**src/rtl/rf_wb_if.sv**
```systemverilog
// rf_wb_if: writeback request handshakes and register-file write port shared by
// the pipeline, the mul/div unit and rf_wb_arbiter.
interface rf_wb_if #(
    parameter int DATA_W = 32,
    parameter int ADDR_W = 5
);
    logic              pipe_valid;
    logic              pipe_ready;
    logic [ADDR_W-1:0] pipe_rt;
    logic [ADDR_W-1:0] pipe_rd;
    logic              pipe_reg_dst;
    logic [DATA_W-1:0] pipe_wdata;
    logic              md_valid;
    logic              md_ready;
    logic [ADDR_W-1:0] md_waddr;
    logic [DATA_W-1:0] md_wdata;
    logic              rf_we;
    logic [ADDR_W-1:0] rf_waddr;
    logic [DATA_W-1:0] rf_wdata;
    logic              force_active;

    modport master (
        output pipe_valid, pipe_rt, pipe_rd, pipe_reg_dst, pipe_wdata,
        output md_valid, md_waddr, md_wdata,
        input  pipe_ready, md_ready, rf_we, rf_waddr, rf_wdata, force_active
    );

    modport slave (
        input  pipe_valid, pipe_rt, pipe_rd, pipe_reg_dst, pipe_wdata,
        input  md_valid, md_waddr, md_wdata,
        output pipe_ready, md_ready, rf_we, rf_waddr, rf_wdata, force_active
    );
endinterface

```
**src/rtl/rf_wb_arbiter.sv**
```systemverilog
// rf_wb_arbiter: shares the register-file write port between pipeline writeback and
// mul/div results; pipeline has priority, mul/div is forced in after MAX_WAIT denials.
module rf_wb_arbiter #(
    parameter int DATA_W   = 32,
    parameter int ADDR_W   = 5,
    parameter int MAX_WAIT = 4
) (
    input logic    clk,
    input logic    rst_n,
    rf_wb_if.slave bus
);
    localparam int CW = $clog2(MAX_WAIT + 1);

    typedef enum logic {NORMAL, FORCE_MD} state_t;

    state_t            state;
    logic [CW-1:0]     wait_cnt;
    logic [CW-1:0]     cnt_inc;
    logic [ADDR_W-1:0] pipe_addr;
    logic              pipe_xfer;
    logic              md_xfer;

    assign pipe_addr        = bus.pipe_reg_dst ? bus.pipe_rd : bus.pipe_rt;
    // Readys are gated by rst_n so nothing is accepted while reset is held.
    assign bus.pipe_ready   = rst_n & ((state == NORMAL) | ~bus.md_valid);
    assign bus.md_ready     = rst_n & ((state == FORCE_MD) | ~bus.pipe_valid);
    assign pipe_xfer        = bus.pipe_valid & bus.pipe_ready;
    assign md_xfer          = bus.md_valid & bus.md_ready;
    assign cnt_inc          = wait_cnt + 1'b1;
    assign bus.force_active = state == FORCE_MD;

    always_ff @(posedge clk or negedge rst_n) begin
        if (!rst_n) begin
            state        <= NORMAL;
            wait_cnt     <= '0;
            bus.rf_we    <= 1'b0;
            bus.rf_waddr <= '0;
            bus.rf_wdata <= '0;
        end else begin
            if (state == FORCE_MD) begin
                state    <= NORMAL;
                wait_cnt <= '0;
            end else if (bus.md_valid & ~bus.md_ready) begin
                state    <= (cnt_inc == CW'(MAX_WAIT)) ? FORCE_MD : NORMAL;
                wait_cnt <= (cnt_inc == CW'(MAX_WAIT)) ? '0 : cnt_inc;
            end else begin
                wait_cnt <= '0;
            end
            // Writes to $zero are accepted but never reach the register file.
            if (pipe_xfer) begin
                bus.rf_we    <= |pipe_addr;
                bus.rf_waddr <= pipe_addr;
                bus.rf_wdata <= bus.pipe_wdata;
            end else if (md_xfer) begin
                bus.rf_we    <= |bus.md_waddr;
                bus.rf_waddr <= bus.md_waddr;
                bus.rf_wdata <= bus.md_wdata;
            end else begin
                bus.rf_we    <= 1'b0;
            end
        end
    end
endmodule

```
**src/flat_wrapper.sv**
```systemverilog
// flat-port wrapper written by rule: the top's interface ports become plain ports
module rf_wb_arbiter_flat 
#(
    parameter int DATA_W   = 32,
    parameter int ADDR_W   = 5,
    parameter int MAX_WAIT = 4
)
  (clk, rst_n, bus_pipe_valid, bus_pipe_rt, bus_pipe_rd, bus_pipe_reg_dst, bus_pipe_wdata, bus_md_valid, bus_md_waddr, bus_md_wdata, bus_pipe_ready, bus_md_ready, bus_rf_we, bus_rf_waddr, bus_rf_wdata, bus_force_active);
  rf_wb_if #(.DATA_W(DATA_W), .ADDR_W(ADDR_W)) bus_i ();
  input logic clk;
  input logic rst_n;
  input wire logic [$bits(bus_i.pipe_valid)-1:0] bus_pipe_valid;
  input wire logic [$bits(bus_i.pipe_rt)-1:0] bus_pipe_rt;
  input wire logic [$bits(bus_i.pipe_rd)-1:0] bus_pipe_rd;
  input wire logic [$bits(bus_i.pipe_reg_dst)-1:0] bus_pipe_reg_dst;
  input wire logic [$bits(bus_i.pipe_wdata)-1:0] bus_pipe_wdata;
  input wire logic [$bits(bus_i.md_valid)-1:0] bus_md_valid;
  input wire logic [$bits(bus_i.md_waddr)-1:0] bus_md_waddr;
  input wire logic [$bits(bus_i.md_wdata)-1:0] bus_md_wdata;
  output wire logic [$bits(bus_i.pipe_ready)-1:0] bus_pipe_ready;
  output wire logic [$bits(bus_i.md_ready)-1:0] bus_md_ready;
  output wire logic [$bits(bus_i.rf_we)-1:0] bus_rf_we;
  output wire logic [$bits(bus_i.rf_waddr)-1:0] bus_rf_waddr;
  output wire logic [$bits(bus_i.rf_wdata)-1:0] bus_rf_wdata;
  output wire logic [$bits(bus_i.force_active)-1:0] bus_force_active;
  assign bus_i.pipe_valid = bus_pipe_valid;
  assign bus_i.pipe_rt = bus_pipe_rt;
  assign bus_i.pipe_rd = bus_pipe_rd;
  assign bus_i.pipe_reg_dst = bus_pipe_reg_dst;
  assign bus_i.pipe_wdata = bus_pipe_wdata;
  assign bus_i.md_valid = bus_md_valid;
  assign bus_i.md_waddr = bus_md_waddr;
  assign bus_i.md_wdata = bus_md_wdata;
  assign bus_pipe_ready = bus_i.pipe_ready;
  assign bus_md_ready = bus_i.md_ready;
  assign bus_rf_we = bus_i.rf_we;
  assign bus_rf_waddr = bus_i.rf_waddr;
  assign bus_rf_wdata = bus_i.rf_wdata;
  assign bus_force_active = bus_i.force_active;
  rf_wb_arbiter #(.DATA_W(DATA_W), .ADDR_W(ADDR_W), .MAX_WAIT(MAX_WAIT)) u_core (.clk(clk), .rst_n(rst_n), .bus(bus_i));
endmodule
```
**config.mk**
```make
export PLATFORM = asap7
export DESIGN_NAME = rf_wb_arbiter_flat
export DESIGN_NICKNAME = d
export VERILOG_FILES = /design/src/rtl/rf_wb_if.sv /design/src/rtl/rf_wb_arbiter.sv /design/src/flat_wrapper.sv
export SDC_FILE = /design/constraint.sdc
export NUM_CORES = 1
export LEC_CHECK = 0
export ABC_AREA = 1
export ABC_CLOCK_PERIOD_IN_PS = 180
export BUFFER_PORTS_ARGS = -buffer_cell BUFx2_ASAP7_75t_R
export CAP_MARGIN = 30
export CORE_ASPECT_RATIO = 1.75
export CORE_UTILIZATION = 47
export CORNER = BC
export CTS_CLUSTER_DIAMETER = 50
export DETAILED_ROUTE_END_ITERATION = 16
export PLACE_DENSITY = 0.77
export SLEW_MARGIN = 15
export SYNTH_ARGS = -nofsm -noshare
export SYNTH_HDL_FRONTEND = slang
export SYNTH_SLANG_ARGS = --single-unit
```
**constraint.sdc**
```tcl
# times in ps, capacitances in fF
create_clock -name clk -period 180 [get_ports clk]
set_input_delay 18 -clock clk [delete_from_list [all_inputs] [get_ports clk]]
set_output_delay 18 -clock clk [all_outputs]
set_load 0.5 [all_outputs]
```
## Word level (Yosys, flattened, before mapping)

Cells that the tools add are included.

- Register bits after elaboration: 42
- Input port bits: 84
- Output and inout port bits: 41
- Word-level logic and storage cells: 34

- Add/subtract/negate cells: 1
- Equality and inequality tests: 1
- Muxes and demuxes: 13
- Bitwise operators: 11
- Reduce and logical (&&, ||, !) cells: 3

Operator list:

| kind | count |
|---|---|
| $mux 32 | 2 |
| $mux 5 | 3 |
| $reduce_or 5->1 | 2 |
| $mux 3 | 3 |
| $and 1x1->1 | 5 |
| $mux 1 | 5 |
| $not 1->1 | 4 |
| $add 3x1->3 const B | 1 |
| $eq 3x3->1 const B | 1 |
| $or 1x1->1 | 2 |
| $reduce_bool 2->1 | 1 |

## Longest topological paths before layout

Gate-level depths: netlist of run 1.

- Depth after elaboration: 7
- Depth in mapped cells: 7

## Least setup slack after synthesis of run 1

No wires, ideal clock.

- Path type: register -> register
- Start: register u_core.state (netlist: u_core.bus.force_active)
- End: register, netlist name u_core.bus.rf_wdata[0]
- Data arrival time: 162.3 ps
- Slack: 2.6 ps
- Cell stages (with the launch flop): 7
- Buffers on the path: 2
- Cell sequence: DFFASRHQNx1 > NAND2x1 > NAND3x1 > BUFx2 > BUFx2 > OA21x2 > OAI21x1

- Cells in the longest elaborated chain, start to end: 5
- Elaborated cells on any way between the ends: 9
- Those cells by class: mux (1); bitwise (7); reduce/logical (1)

RTL lines:

| element | line | source |
|---|---|---|
| from (decl) | rf_wb_arbiter.sv:16 | `state_t state;` |
| from (signal assigned) | rf_wb_arbiter.sv:44 | `state <= (cnt_inc == CW'(MAX_WAIT)) ? FORCE_MD : NORMAL;` |
| $not 1->1 | rf_wb_arbiter.sv:25 | `assign bus.pipe_ready = rst_n & ((state == NORMAL) \| ~bus.md_valid);` |
| $or 1x1->1 | rf_wb_arbiter.sv:25 |  |
| $and 1x1->1 | rf_wb_arbiter.sv:25 |  |
| $and 1x1->1 | rf_wb_arbiter.sv:27 | `assign pipe_xfer = bus.pipe_valid & bus.pipe_ready;` |
| $mux 32 / $reduce_bool 2->1 (equally long branches) | - |  |

Parallel ways exist; a longest one is shown, timed or not.
A chain may end at the register's enable or synchronous reset.

## Worst setup path in the final report of run 1

- Start: register u_core.state (netlist: u_core.bus.force_active)
- End: register, netlist name u_core.bus.rf_wdata[23]

- Cells in the longest elaborated chain, start to end: 5
- Elaborated cells on any way between the ends: 9
- Those cells by class: mux (1); bitwise (7); reduce/logical (1)

RTL lines:

| element | line |
|---|---|
| $not 1->1 | rf_wb_arbiter.sv:25 |
| $or 1x1->1 | rf_wb_arbiter.sv:25 |
| $and 1x1->1 | rf_wb_arbiter.sv:25 |
| $and 1x1->1 | rf_wb_arbiter.sv:27 |
| $mux 32 / $reduce_bool 2->1 (equally long branches) | - |

Parallel ways exist; a longest one is shown, timed or not.

==> flow_summary.toml, run 1 <==
[yosys]
synthXorXnorAreaFrac_pct = 0
synth_comb_area_leader = "simple AND/OR/NAND/NOR gates"
yosysWarnings = 1
synth_top_area_share_pct = 34.22
synth_area_leader_cell = "DFFASRHQNx1"
synth.distinct_cells = 20
syn-instance-count = 332
synth_adder_area_share_pct = 0
synth-simple-area-share_pct = 34.32
syn_area_per_cell_um2 = 0.1401
synth_seq_cells = 42
yosysSeqAreaShare_pct = 34.22
synth_compound_area_share_pct = 18.68
synth_area_um2 = 46.53
ys_top_cells_by_area = "DFFASRHQNx1 (34%), NAND3x2 (19%), OAI21x1 (10%)"

[routing]
firstDrtPassIters = 3
routed-via-count = 3752
routedWlPerCell_um = 1.479
drtIter0Drc = 29
vias_per_cell = 5.345
drc = 0
drt-total-wl_um = 1038
ant_nets = 0

[die]
dieWidth_um = 9.520
core_area_um2 = 96.58
rows = 48
ioPinCount = 125
die-area_um2 = 144.3
die_h_um = 15.16
start_util_pct = 48.17

[outcome]
status = "finished clean"

[layout]
fin_nets = 689
drive_gt1_share_pct = 53.96
area_growth_pct = 48.67
final_cell_mix = "BUFx2 (223), INVx1 (84), NOR2x1 (44)"
antenna_cells = 0
design_area_um2 = 69.17
final_common_cell = "BUFx2"

[placed_design]
gp_congestion = 0.5311
dpl_cell_area_um2 = 60.65
pre_cts_ws_ps = 2.392
dpl.hpwl_um = 795.6
io_buffers = 124

[grt]
grtUsageTotal_pct = 9.190
grt_max_degree = 32
grt_overflow = 0
grt_pass1_vias = 3947
grt_pass1_wl_um = 1686

[setup_path]
reg2reg_from = "u_core.bus.force_active"
critPathMaxFanout = 16
reg2reg_slack_ps = 5
startpoint_type = "register"
rr_endpoint = "u_core.bus.rf_wdata[23]"
reg2reg_depth = 6
cp_data_arrival_time_ps = 214
endpoint_kind = "register"
path_class = "register to register"
critical_path_required_ps = 218

[timing]
rsz0062_at_grt = "yes"
finClkSkew_ps = 1.704
whs_ps = 1.218
max_slew_margin_pct = 76.11
min_period_over_period_pct = 97.32
setup_viol = 0
worst_slack_ps = 4.832
hold_viol = 0
finalMaxSlewViolations = 0
timing.fmax_mhz = 5709
tightest_slew_ps = 76.45
period_needed_ps = 175.2

[hold_path]
min_to = "u_core.bus.rf_wdata[27]"
worstHoldStart = "bus_pipe_wdata[27]"
hold_class = "input port to register"
hold_depth = 4

[power]
powerDensity_nw_per_um2 = 15790
leakagePower_nw = 36.39
ir_drop_v = 0.005525

[clock_tree]
clockBufferDepth = 2
numClockSinks = 42
cts_root_buffer = "BUFx4"
clkTransAtPathRegs_ps = 18
cts_buffers = 5
clk-insertion-delay-late_ps = 42
cts_tree = "built"
h-tree-depth = 2

[job]
cap_violations = 0
-- cell usage after synthesis, drive strengths merged --
cell / n
AND4: 1
NAND3: 38
OA21: 36
NOR2: 44
INV: 85
NAND2: 11
TIEHI: 1
AOI21: 2
DFFASRHQN: 42
AND2: 6
OAI21: 41
AND3: 5
BUF: 20
-- cell families (layout without fill, tap and decap cells) --
group	count (synthesis)	count (layout)
AO/OA/AOI/OAI	79	79
buffers and inverters	105	337
flip-flops	42	42
other	1	42
AND/OR/NAND/NOR	105	106
-- sequential cells by signal, summed over array words and instances (netlist names) --
register and count:
u_core.bus.rf_waddr 5, u_core.wait_cnt 3, u_core.bus.force_active 1, u_core.bus.rf_wdata 32, u_core.bus.rf_we 1
-- area by class of cell --
cell class	count	area [um2]
Timing Repair Buffer	244	19.01
Inverter	85	3.732
Multi-Input combinational cell	185	24.87
Clock buffer	8	0.9914
Tap cell	96	2.799
Fill cell	480	27.41
Tie cell	42	1.837
Sequential cell	42	15.92
-- report_power, final --
part	internal [mW]	leakage (nW)	switching, mW
registers	0.351	4.94	0.0156
clock network	0.136	0.805	0.114
logic	0.238	30.6	0.238
total	0.724	36.4	0.368
-- how the worst max path moves through the flow --
stage	to	slack (ps)	start
2_1_floorplan	u_core.bus.rf_wdata[0]	3	u_core.bus.force_active
3_3_place_gp	u_core.bus.rf_wdata[23]	8	u_core.bus.force_active
3_5_place_dp	u_core.bus.rf_wdata[23]	2	u_core.bus.force_active
4_1_cts	u_core.bus.rf_wdata[21]	4	u_core.bus.force_active
5_1_grt	u_core.bus.rf_wdata[21]	-2	u_core.bus.force_active
6_report	u_core.bus.rf_wdata[23]	5	u_core.bus.force_active
-- repair_timing --
action | in CTS | in global routing
hold endpoints to repair | 47 | 3
setup buffers | 0 | 1
resized for setup | 1 | 3
hold buffers | 95 | 3
gates cloned | 0 | 1
setup endpoints to repair | 1 | 18
pin swaps | 0 | 1
-- through the flow --
step | utilization, % | TNS, ps | cells | power, mW
2_1_floorplan | - | 0 | 373 | 0.6680
6_report | 71.62 | 0 | 702 | 1.092
5_1_grt | 71.62 | -2.887 | 702 | 1.130
3_3_place_gp | 62.80 | 0 | 594 | 0.7957
3_5_place_dp | 62.80 | 0 | 594 | 0.8014
4_1_cts | 71.03 | 0 | 697 | 1.095
-- worst max-delay path: stages (launching register included) --
cell and delay, ps:
DFFASRHQNx1 54, NAND2x1 25, NAND3x2 19, BUFx6f 25, BUFx6f 21, NAND3x2 12
OAI21x1 10
-- routing by layer --
metal / up-vias / global-route usage, % / wire length [um]
M7: - / 0 / 0
M6: 0 / 0 / 0
M5: 0 / 4.908 / 90
M4: 87 / 2.828 / 80
M3: 198 / 20.94 / 575
M2: 1979 / 15.81 / 291
M1: 1488 / - / -
No activity file was read; power rests on OpenSTA's default activity.
==> run 2, diff against run 1 <==
- CORE_UTILIZATION: 47 -> 45
- PLACE_DENSITY: 0.77 -> 0.74
==> flow_summary.toml, run 2 (synthesis results as in run 1) <==
[timing]
worst_slack_ps = -1.916
min_period_over_period_pct = 101.1
max_slew_margin_pct = 82.88
rsz0062_at_grt = "yes"
setup_viol = 9
whs_ps = 1.758
finalMaxSlewViolations = 0
timing.fmax_mhz = 5497
fin_setup_tns_ps = -8.893
finClkSkew_ps = 2.033
tightest_slew_ps = 54.78
period_needed_ps = 181.9
hold_viol = 0

[setup_path]
endpoint_kind = "register"
cp_data_arrival_time_ps = 212
crit_buf_inv = 2
crit_chain = "INVx2, AOI21x1, NAND2x2, BUFx10, NOR2x1, OAI21x1"
critPathMaxFanout = 29
crit_path_start = "u_core.bus.force_active"
reg2reg_from = "u_core.bus.force_active"
max_stage_delay_ps = 54
path_class = "register to register"
crit_family = "flip-flops"
critical-path-slowest-cell = "DFFASRHQNx1"
startpoint_type = "register"
critical_path_required_ps = 210

[clock_tree]
cts_root_buffer = "BUFx4"
numClockSinks = 42
cts_tree = "built"
clockBufferDepth = 2
clk-insertion-delay-late_ps = 42
cts_buffers = 5
h-tree-depth = 2
clkTransAtPathRegs_ps = 17

[placed_design]
pre_cts_ws_ps = 4.149
io_buffers = 124
dpl.hpwl_um = 785.1
gp_congestion = 0.5426

[layout]
antenna_cells = 0
largest_register = "u_core.bus.rf_wdata"
drive_gt1_share_pct = 55.35
largest_reg_flops = 32
regArea_um2 = 15.92
area_growth_pct = 53.84
final_common_cell = "BUFx2"
reg_top3 = "u_core.bus.rf_wdata: 32 flops, u_core.bus.rf_waddr: 5 flops, u_core.wait_cnt: 3 flops"
fin_nets = 690
multiInputGateArea_um2 = 25.14
final_cell_mix = "BUFx2 (221), INVx1 (83), DFFASRHQNx1 (42), TIEHIx1 (42), OAI21x1 (41)"
fill_cells = 501

[routing]
routed-via-count = 3744
wl_m4_um = 81
drtIter0Drc = 52
routedWlPerCell_um = 1.584
drt-m2-wl_um = 314
drt-total-wl_um = 1117
wl_m3_um = 628
ant_nets = 0
drc = 0
firstDrtPassIters = 4
vias_per_cell = 5.311

[die]
die-area_um2 = 149.7
start_util_pct = 46.19
ioPinCount = 125
dieWidth_um = 9.686
core_area_um2 = 100.7
die_h_um = 15.45
rows = 49

[outcome]
status = "complete, but fails checks"
violations = "negative setup slack"

[power]
powerDensity_nw_per_um2 = 15710
ir_drop_v = 0.005980
leakagePower_nw = 40.15

[grt]
grt_overflow = 0
grt_max_degree = 32
grt_pass1_wl_um = 1736
grt_pass1_vias = 3974
grtUsageTotal_pct = 9.219

[job]
cap_violations = 0

[hold_path]
worstHoldStart = "bus_pipe_wdata[4]"
hold_class = "input port to register"
## run 2: changes by cell type in the layout (fill, tap and decap cells not counted), moves of 2 or more
cell	previous run	this run
NOR2x2	0	6
NOR2x1	44	38
BUFx2	223	221
BUFx24	0	3
BUFx6f	9	6
BUFx16f	0	3
BUFx8	1	3
## run 2: stage by stage
stage	area, um2	cells	utilization (%)	total power [mW]
after floorplan	48.32	373	-	0.6680
after global placement	61.12	592	60.67	0.8007
after detailed placement	61.12	592	60.67	0.8074
after CTS	69.15	696	68.65	1.106
after global routing	71.57	705	71.05	1.162
final	71.57	705	71.05	1.125
## run 2: area by class of cell
class	count	share of cell area (%)
clock buffer	8	1.446
inverter	85	5.235
multi-input combinational	184	35.12
sequential	42	22.24
tap	98	3.993
tie	42	2.567
timing repair buffer	246	29.39
## run 2: final timing paths
kind / endpoint / slack [ps] / cells past startpoint
setup / recovery: u_core.bus.rf_wdata[11] / -2 / 6
hold / removal: u_core.bus.rf_wdata[4] / 2 / 4
setup reg to reg: u_core.bus.rf_wdata[11] / -2 / 6
hold reg to reg: u_core.bus.force_active / 45 / 1
max in group asynchronous: u_core.bus.rf_wdata[26] / 153 / 3
min in group asynchronous: u_core.bus.force_active / 9 / 3
## run 2: report_power, final
part           internal, mW  switching, mW
Clock                 0.141          0.115
Sequential            0.351         0.0160
Combinational         0.256          0.246
## run 2: per-layer routing
metal  vias up  GRT usage, %
M7           -             0
M6           0             0
M5           2         4.832
M4          83         2.980
M3         191         21.45
M2        1976         14.96
M1        1492             -
## run 2: repair_timing
action                                  in CTS  in global routing
hold buffers                                96                  1
gates resized for setup                      0                 14
setup buffers                                0                  4
endpoints found under the hold margin       54                  1
endpoints found under the setup margin       0                 33
## run 2: worst reg2reg max path, delay by kind of cell (launching register included)
kind / cells / stage delay, ps
flip-flops: 1 / 54
AND/OR/NAND/NOR: 2 / 50
buffers and inverters: 2 / 42
AO/OA/AOI/OAI: 2 / 24
==> run 3, diff against run 2 <==
- CORE_MARGIN: default -> 1.5
==> flow_summary.toml, run 3 (synthesis results as in run 1) <==
[layout]
area_growth_pct = 51.96
utilization_pct = 69.69
antenna_cells = 0
largest_register = "u_core.bus.rf_wdata"
largest_reg_flops = 32
drive_gt1_share_pct = 55.02
design_area_um2 = 70.70
final_common_cell = "BUFx2"
final_cell_mix = "BUFx2 (208), INVx1 (84), DFFASRHQNx1 (42), TIEHIx1 (42), OAI21x1 (41)"
reg_top3 = "u_core.bus.rf_wdata: 32 flops, u_core.bus.rf_waddr: 5 flops, u_core.wait_cnt: 3 flops"
fin_nets = 683
final_cells = 696

[clock_tree]
h-tree-depth = 2
numClockSinks = 42
clkTransAtPathRegs_ps = 18
clk-insertion-delay-late_ps = 42
cts_root_buffer = "BUFx4"
cts_tree = "built"
cts_buffers = 5
clockBufferDepth = 2

[placed_design]
dpl_cell_area_um2 = 60.80
pre_cts_ws_ps = 7.114
gp_congestion = 0.5345
io_buffers = 124
dpl.hpwl_um = 849.1
place_inst = 593

[routing]
drt-total-wl_um = 1154
ant_nets = 0
drc = 0
routed-via-count = 3738
routedWlPerCell_um = 1.658
drtIter0Drc = 48
firstDrtPassIters = 2
vias_per_cell = 5.371
wl_m4_um = 76
wl_m3_um = 626
drt-m2-wl_um = 336

[die]
die-area_um2 = 175.8
core_area_um2 = 101.4
rows = 49
start_util_pct = 45.86
dieWidth_um = 10.69
die_h_um = 16.45
ioPinCount = 125

[setup_path]
endpoint_kind = "register"
critical_path_required_ps = 209
path_class = "register to register"
critPathMaxFanout = 21
crit_buf_inv = 3
startpoint_type = "register"
critical-path-slowest-cell = "DFFASRHQNx1"
crit_family = "flip-flops"
cp_data_arrival_time_ps = 208
crit_chain = "INVx2, AOI21x1, NAND2x2, BUFx6f, BUFx16f, OA21x2, OAI21x1"
max_stage_delay_ps = 51
reg2reg_depth = 7
crit_cells = 7

[power]
swShare_pct = 34.92
pwr-share-comb_pct = 46.7
p_sw_uw = 372.8
leakagePower_nw = 39.26
internal_power_uw = 694.9
clockPowerShare_pct = 19.0
seqPwrFrac_pct = 34.3
ir_drop_v = 0.004155
totalPowerFinal_mw = 1.068
powerDensity_nw_per_um2 = 15100

[grt]
grt_pass1_wl_um = 1710
grt_overflow = 0
busiest_layer = "M3"
grt_pass1_vias = 3797
m2_usage_pct = 12.59
grt_max_degree = 44
grt_util_m3_pct = 17.28
grtUsagem4_pct = 1.956
grtUsageTotal_pct = 7.582

[timing]
fin_setup_tns_ps = 0
timing.fmax_mhz = 5609
setup_viol = 0
worst_slack_ps = 1.704
finalMaxSlewViolations = 0
whs_ps = 0.3823
max_slew_margin_pct = 81.90
hold_viol = 0
rsz0062_at_grt = "yes"
tightest_slew_ps = 57.91
min_period_over_period_pct = 99.05
period_needed_ps = 178.3
finClkSkew_ps = 1.979

[outcome]
status = "finished clean"

[hold_path]
hold_class = "input port to register"
hold_depth = 4

[job]
cap_violations = 0
## run 3: cell count changes in the layout (fill, tap and decap cells not counted)
cell,delta
BUFx10,-3
NOR2x2,+3
BUFx6f,+1
NOR2x1,-3
BUFx16f,+1
INVx1,+1
BUFx3,+3
BUFx24,-1
BUFx2,-13
BUFx8,-2
BUFx4f,+5
INVx2,-1
## run 3: repair_timing
action                                 CTS  global route
hold buffers                            78            10
setup buffers                            0             9
gates resized for setup                  0            21
setup endpoints to repair                0            31
endpoints found under the hold margin   48             9
## run 3: path summary, 6_finish.rpt
check | startpoint | endpoint | slack [ps]
worst max-delay path | u_core.bus.force_active | u_core.bus.rf_wdata[30] | 2
worst min-delay path | bus_pipe_wdata[30] | u_core.bus.rf_wdata[30] | 0.4
worst max register to register | u_core.bus.force_active | u_core.bus.rf_wdata[30] | 2
worst min register to register | u_core.wait_cnt[2] | u_core.bus.force_active | 44
max in group asynchronous | rst_n | u_core.bus.rf_wdata[18] | 150
min in group asynchronous | rst_n | u_core.bus.force_active | 10
## run 3: tightest hold or removal path, stage by stage
cell and delay [ps]:
BUFx2 10, BUFx2 12, NOR2x1 8, OAI21x1 7
## run 3: layout make-up
cell class | count | area [um2]
Fill cell | 486 | 30.75
Multi-Input combinational cell | 184 | 25.31
Timing Repair Buffer | 239 | 20.35
Sequential cell | 42 | 15.92
Inverter | 85 | 3.732
Tap cell | 98 | 2.858
Tie cell | 42 | 1.837
Clock buffer | 6 | 0.6853
## run 3: layer usage
layer	share of wire, %	up-vias
M7	0	-
M6	0	0
M5	9.8	2
M4	6.6	86
M3	54	202
M2	29	1973
M1	-	1475
## run 3: power by group through the flow
stage          logic (mW)  clock network, mW  registers [mW]
3_3_place_gp        0.425                  0           0.374
6_report            0.499              0.203           0.366
3_5_place_dp        0.430                  0           0.374
2_1_floorplan       0.296                  0           0.372
5_1_grt             0.522              0.214           0.368
4_1_cts             0.473              0.206           0.366
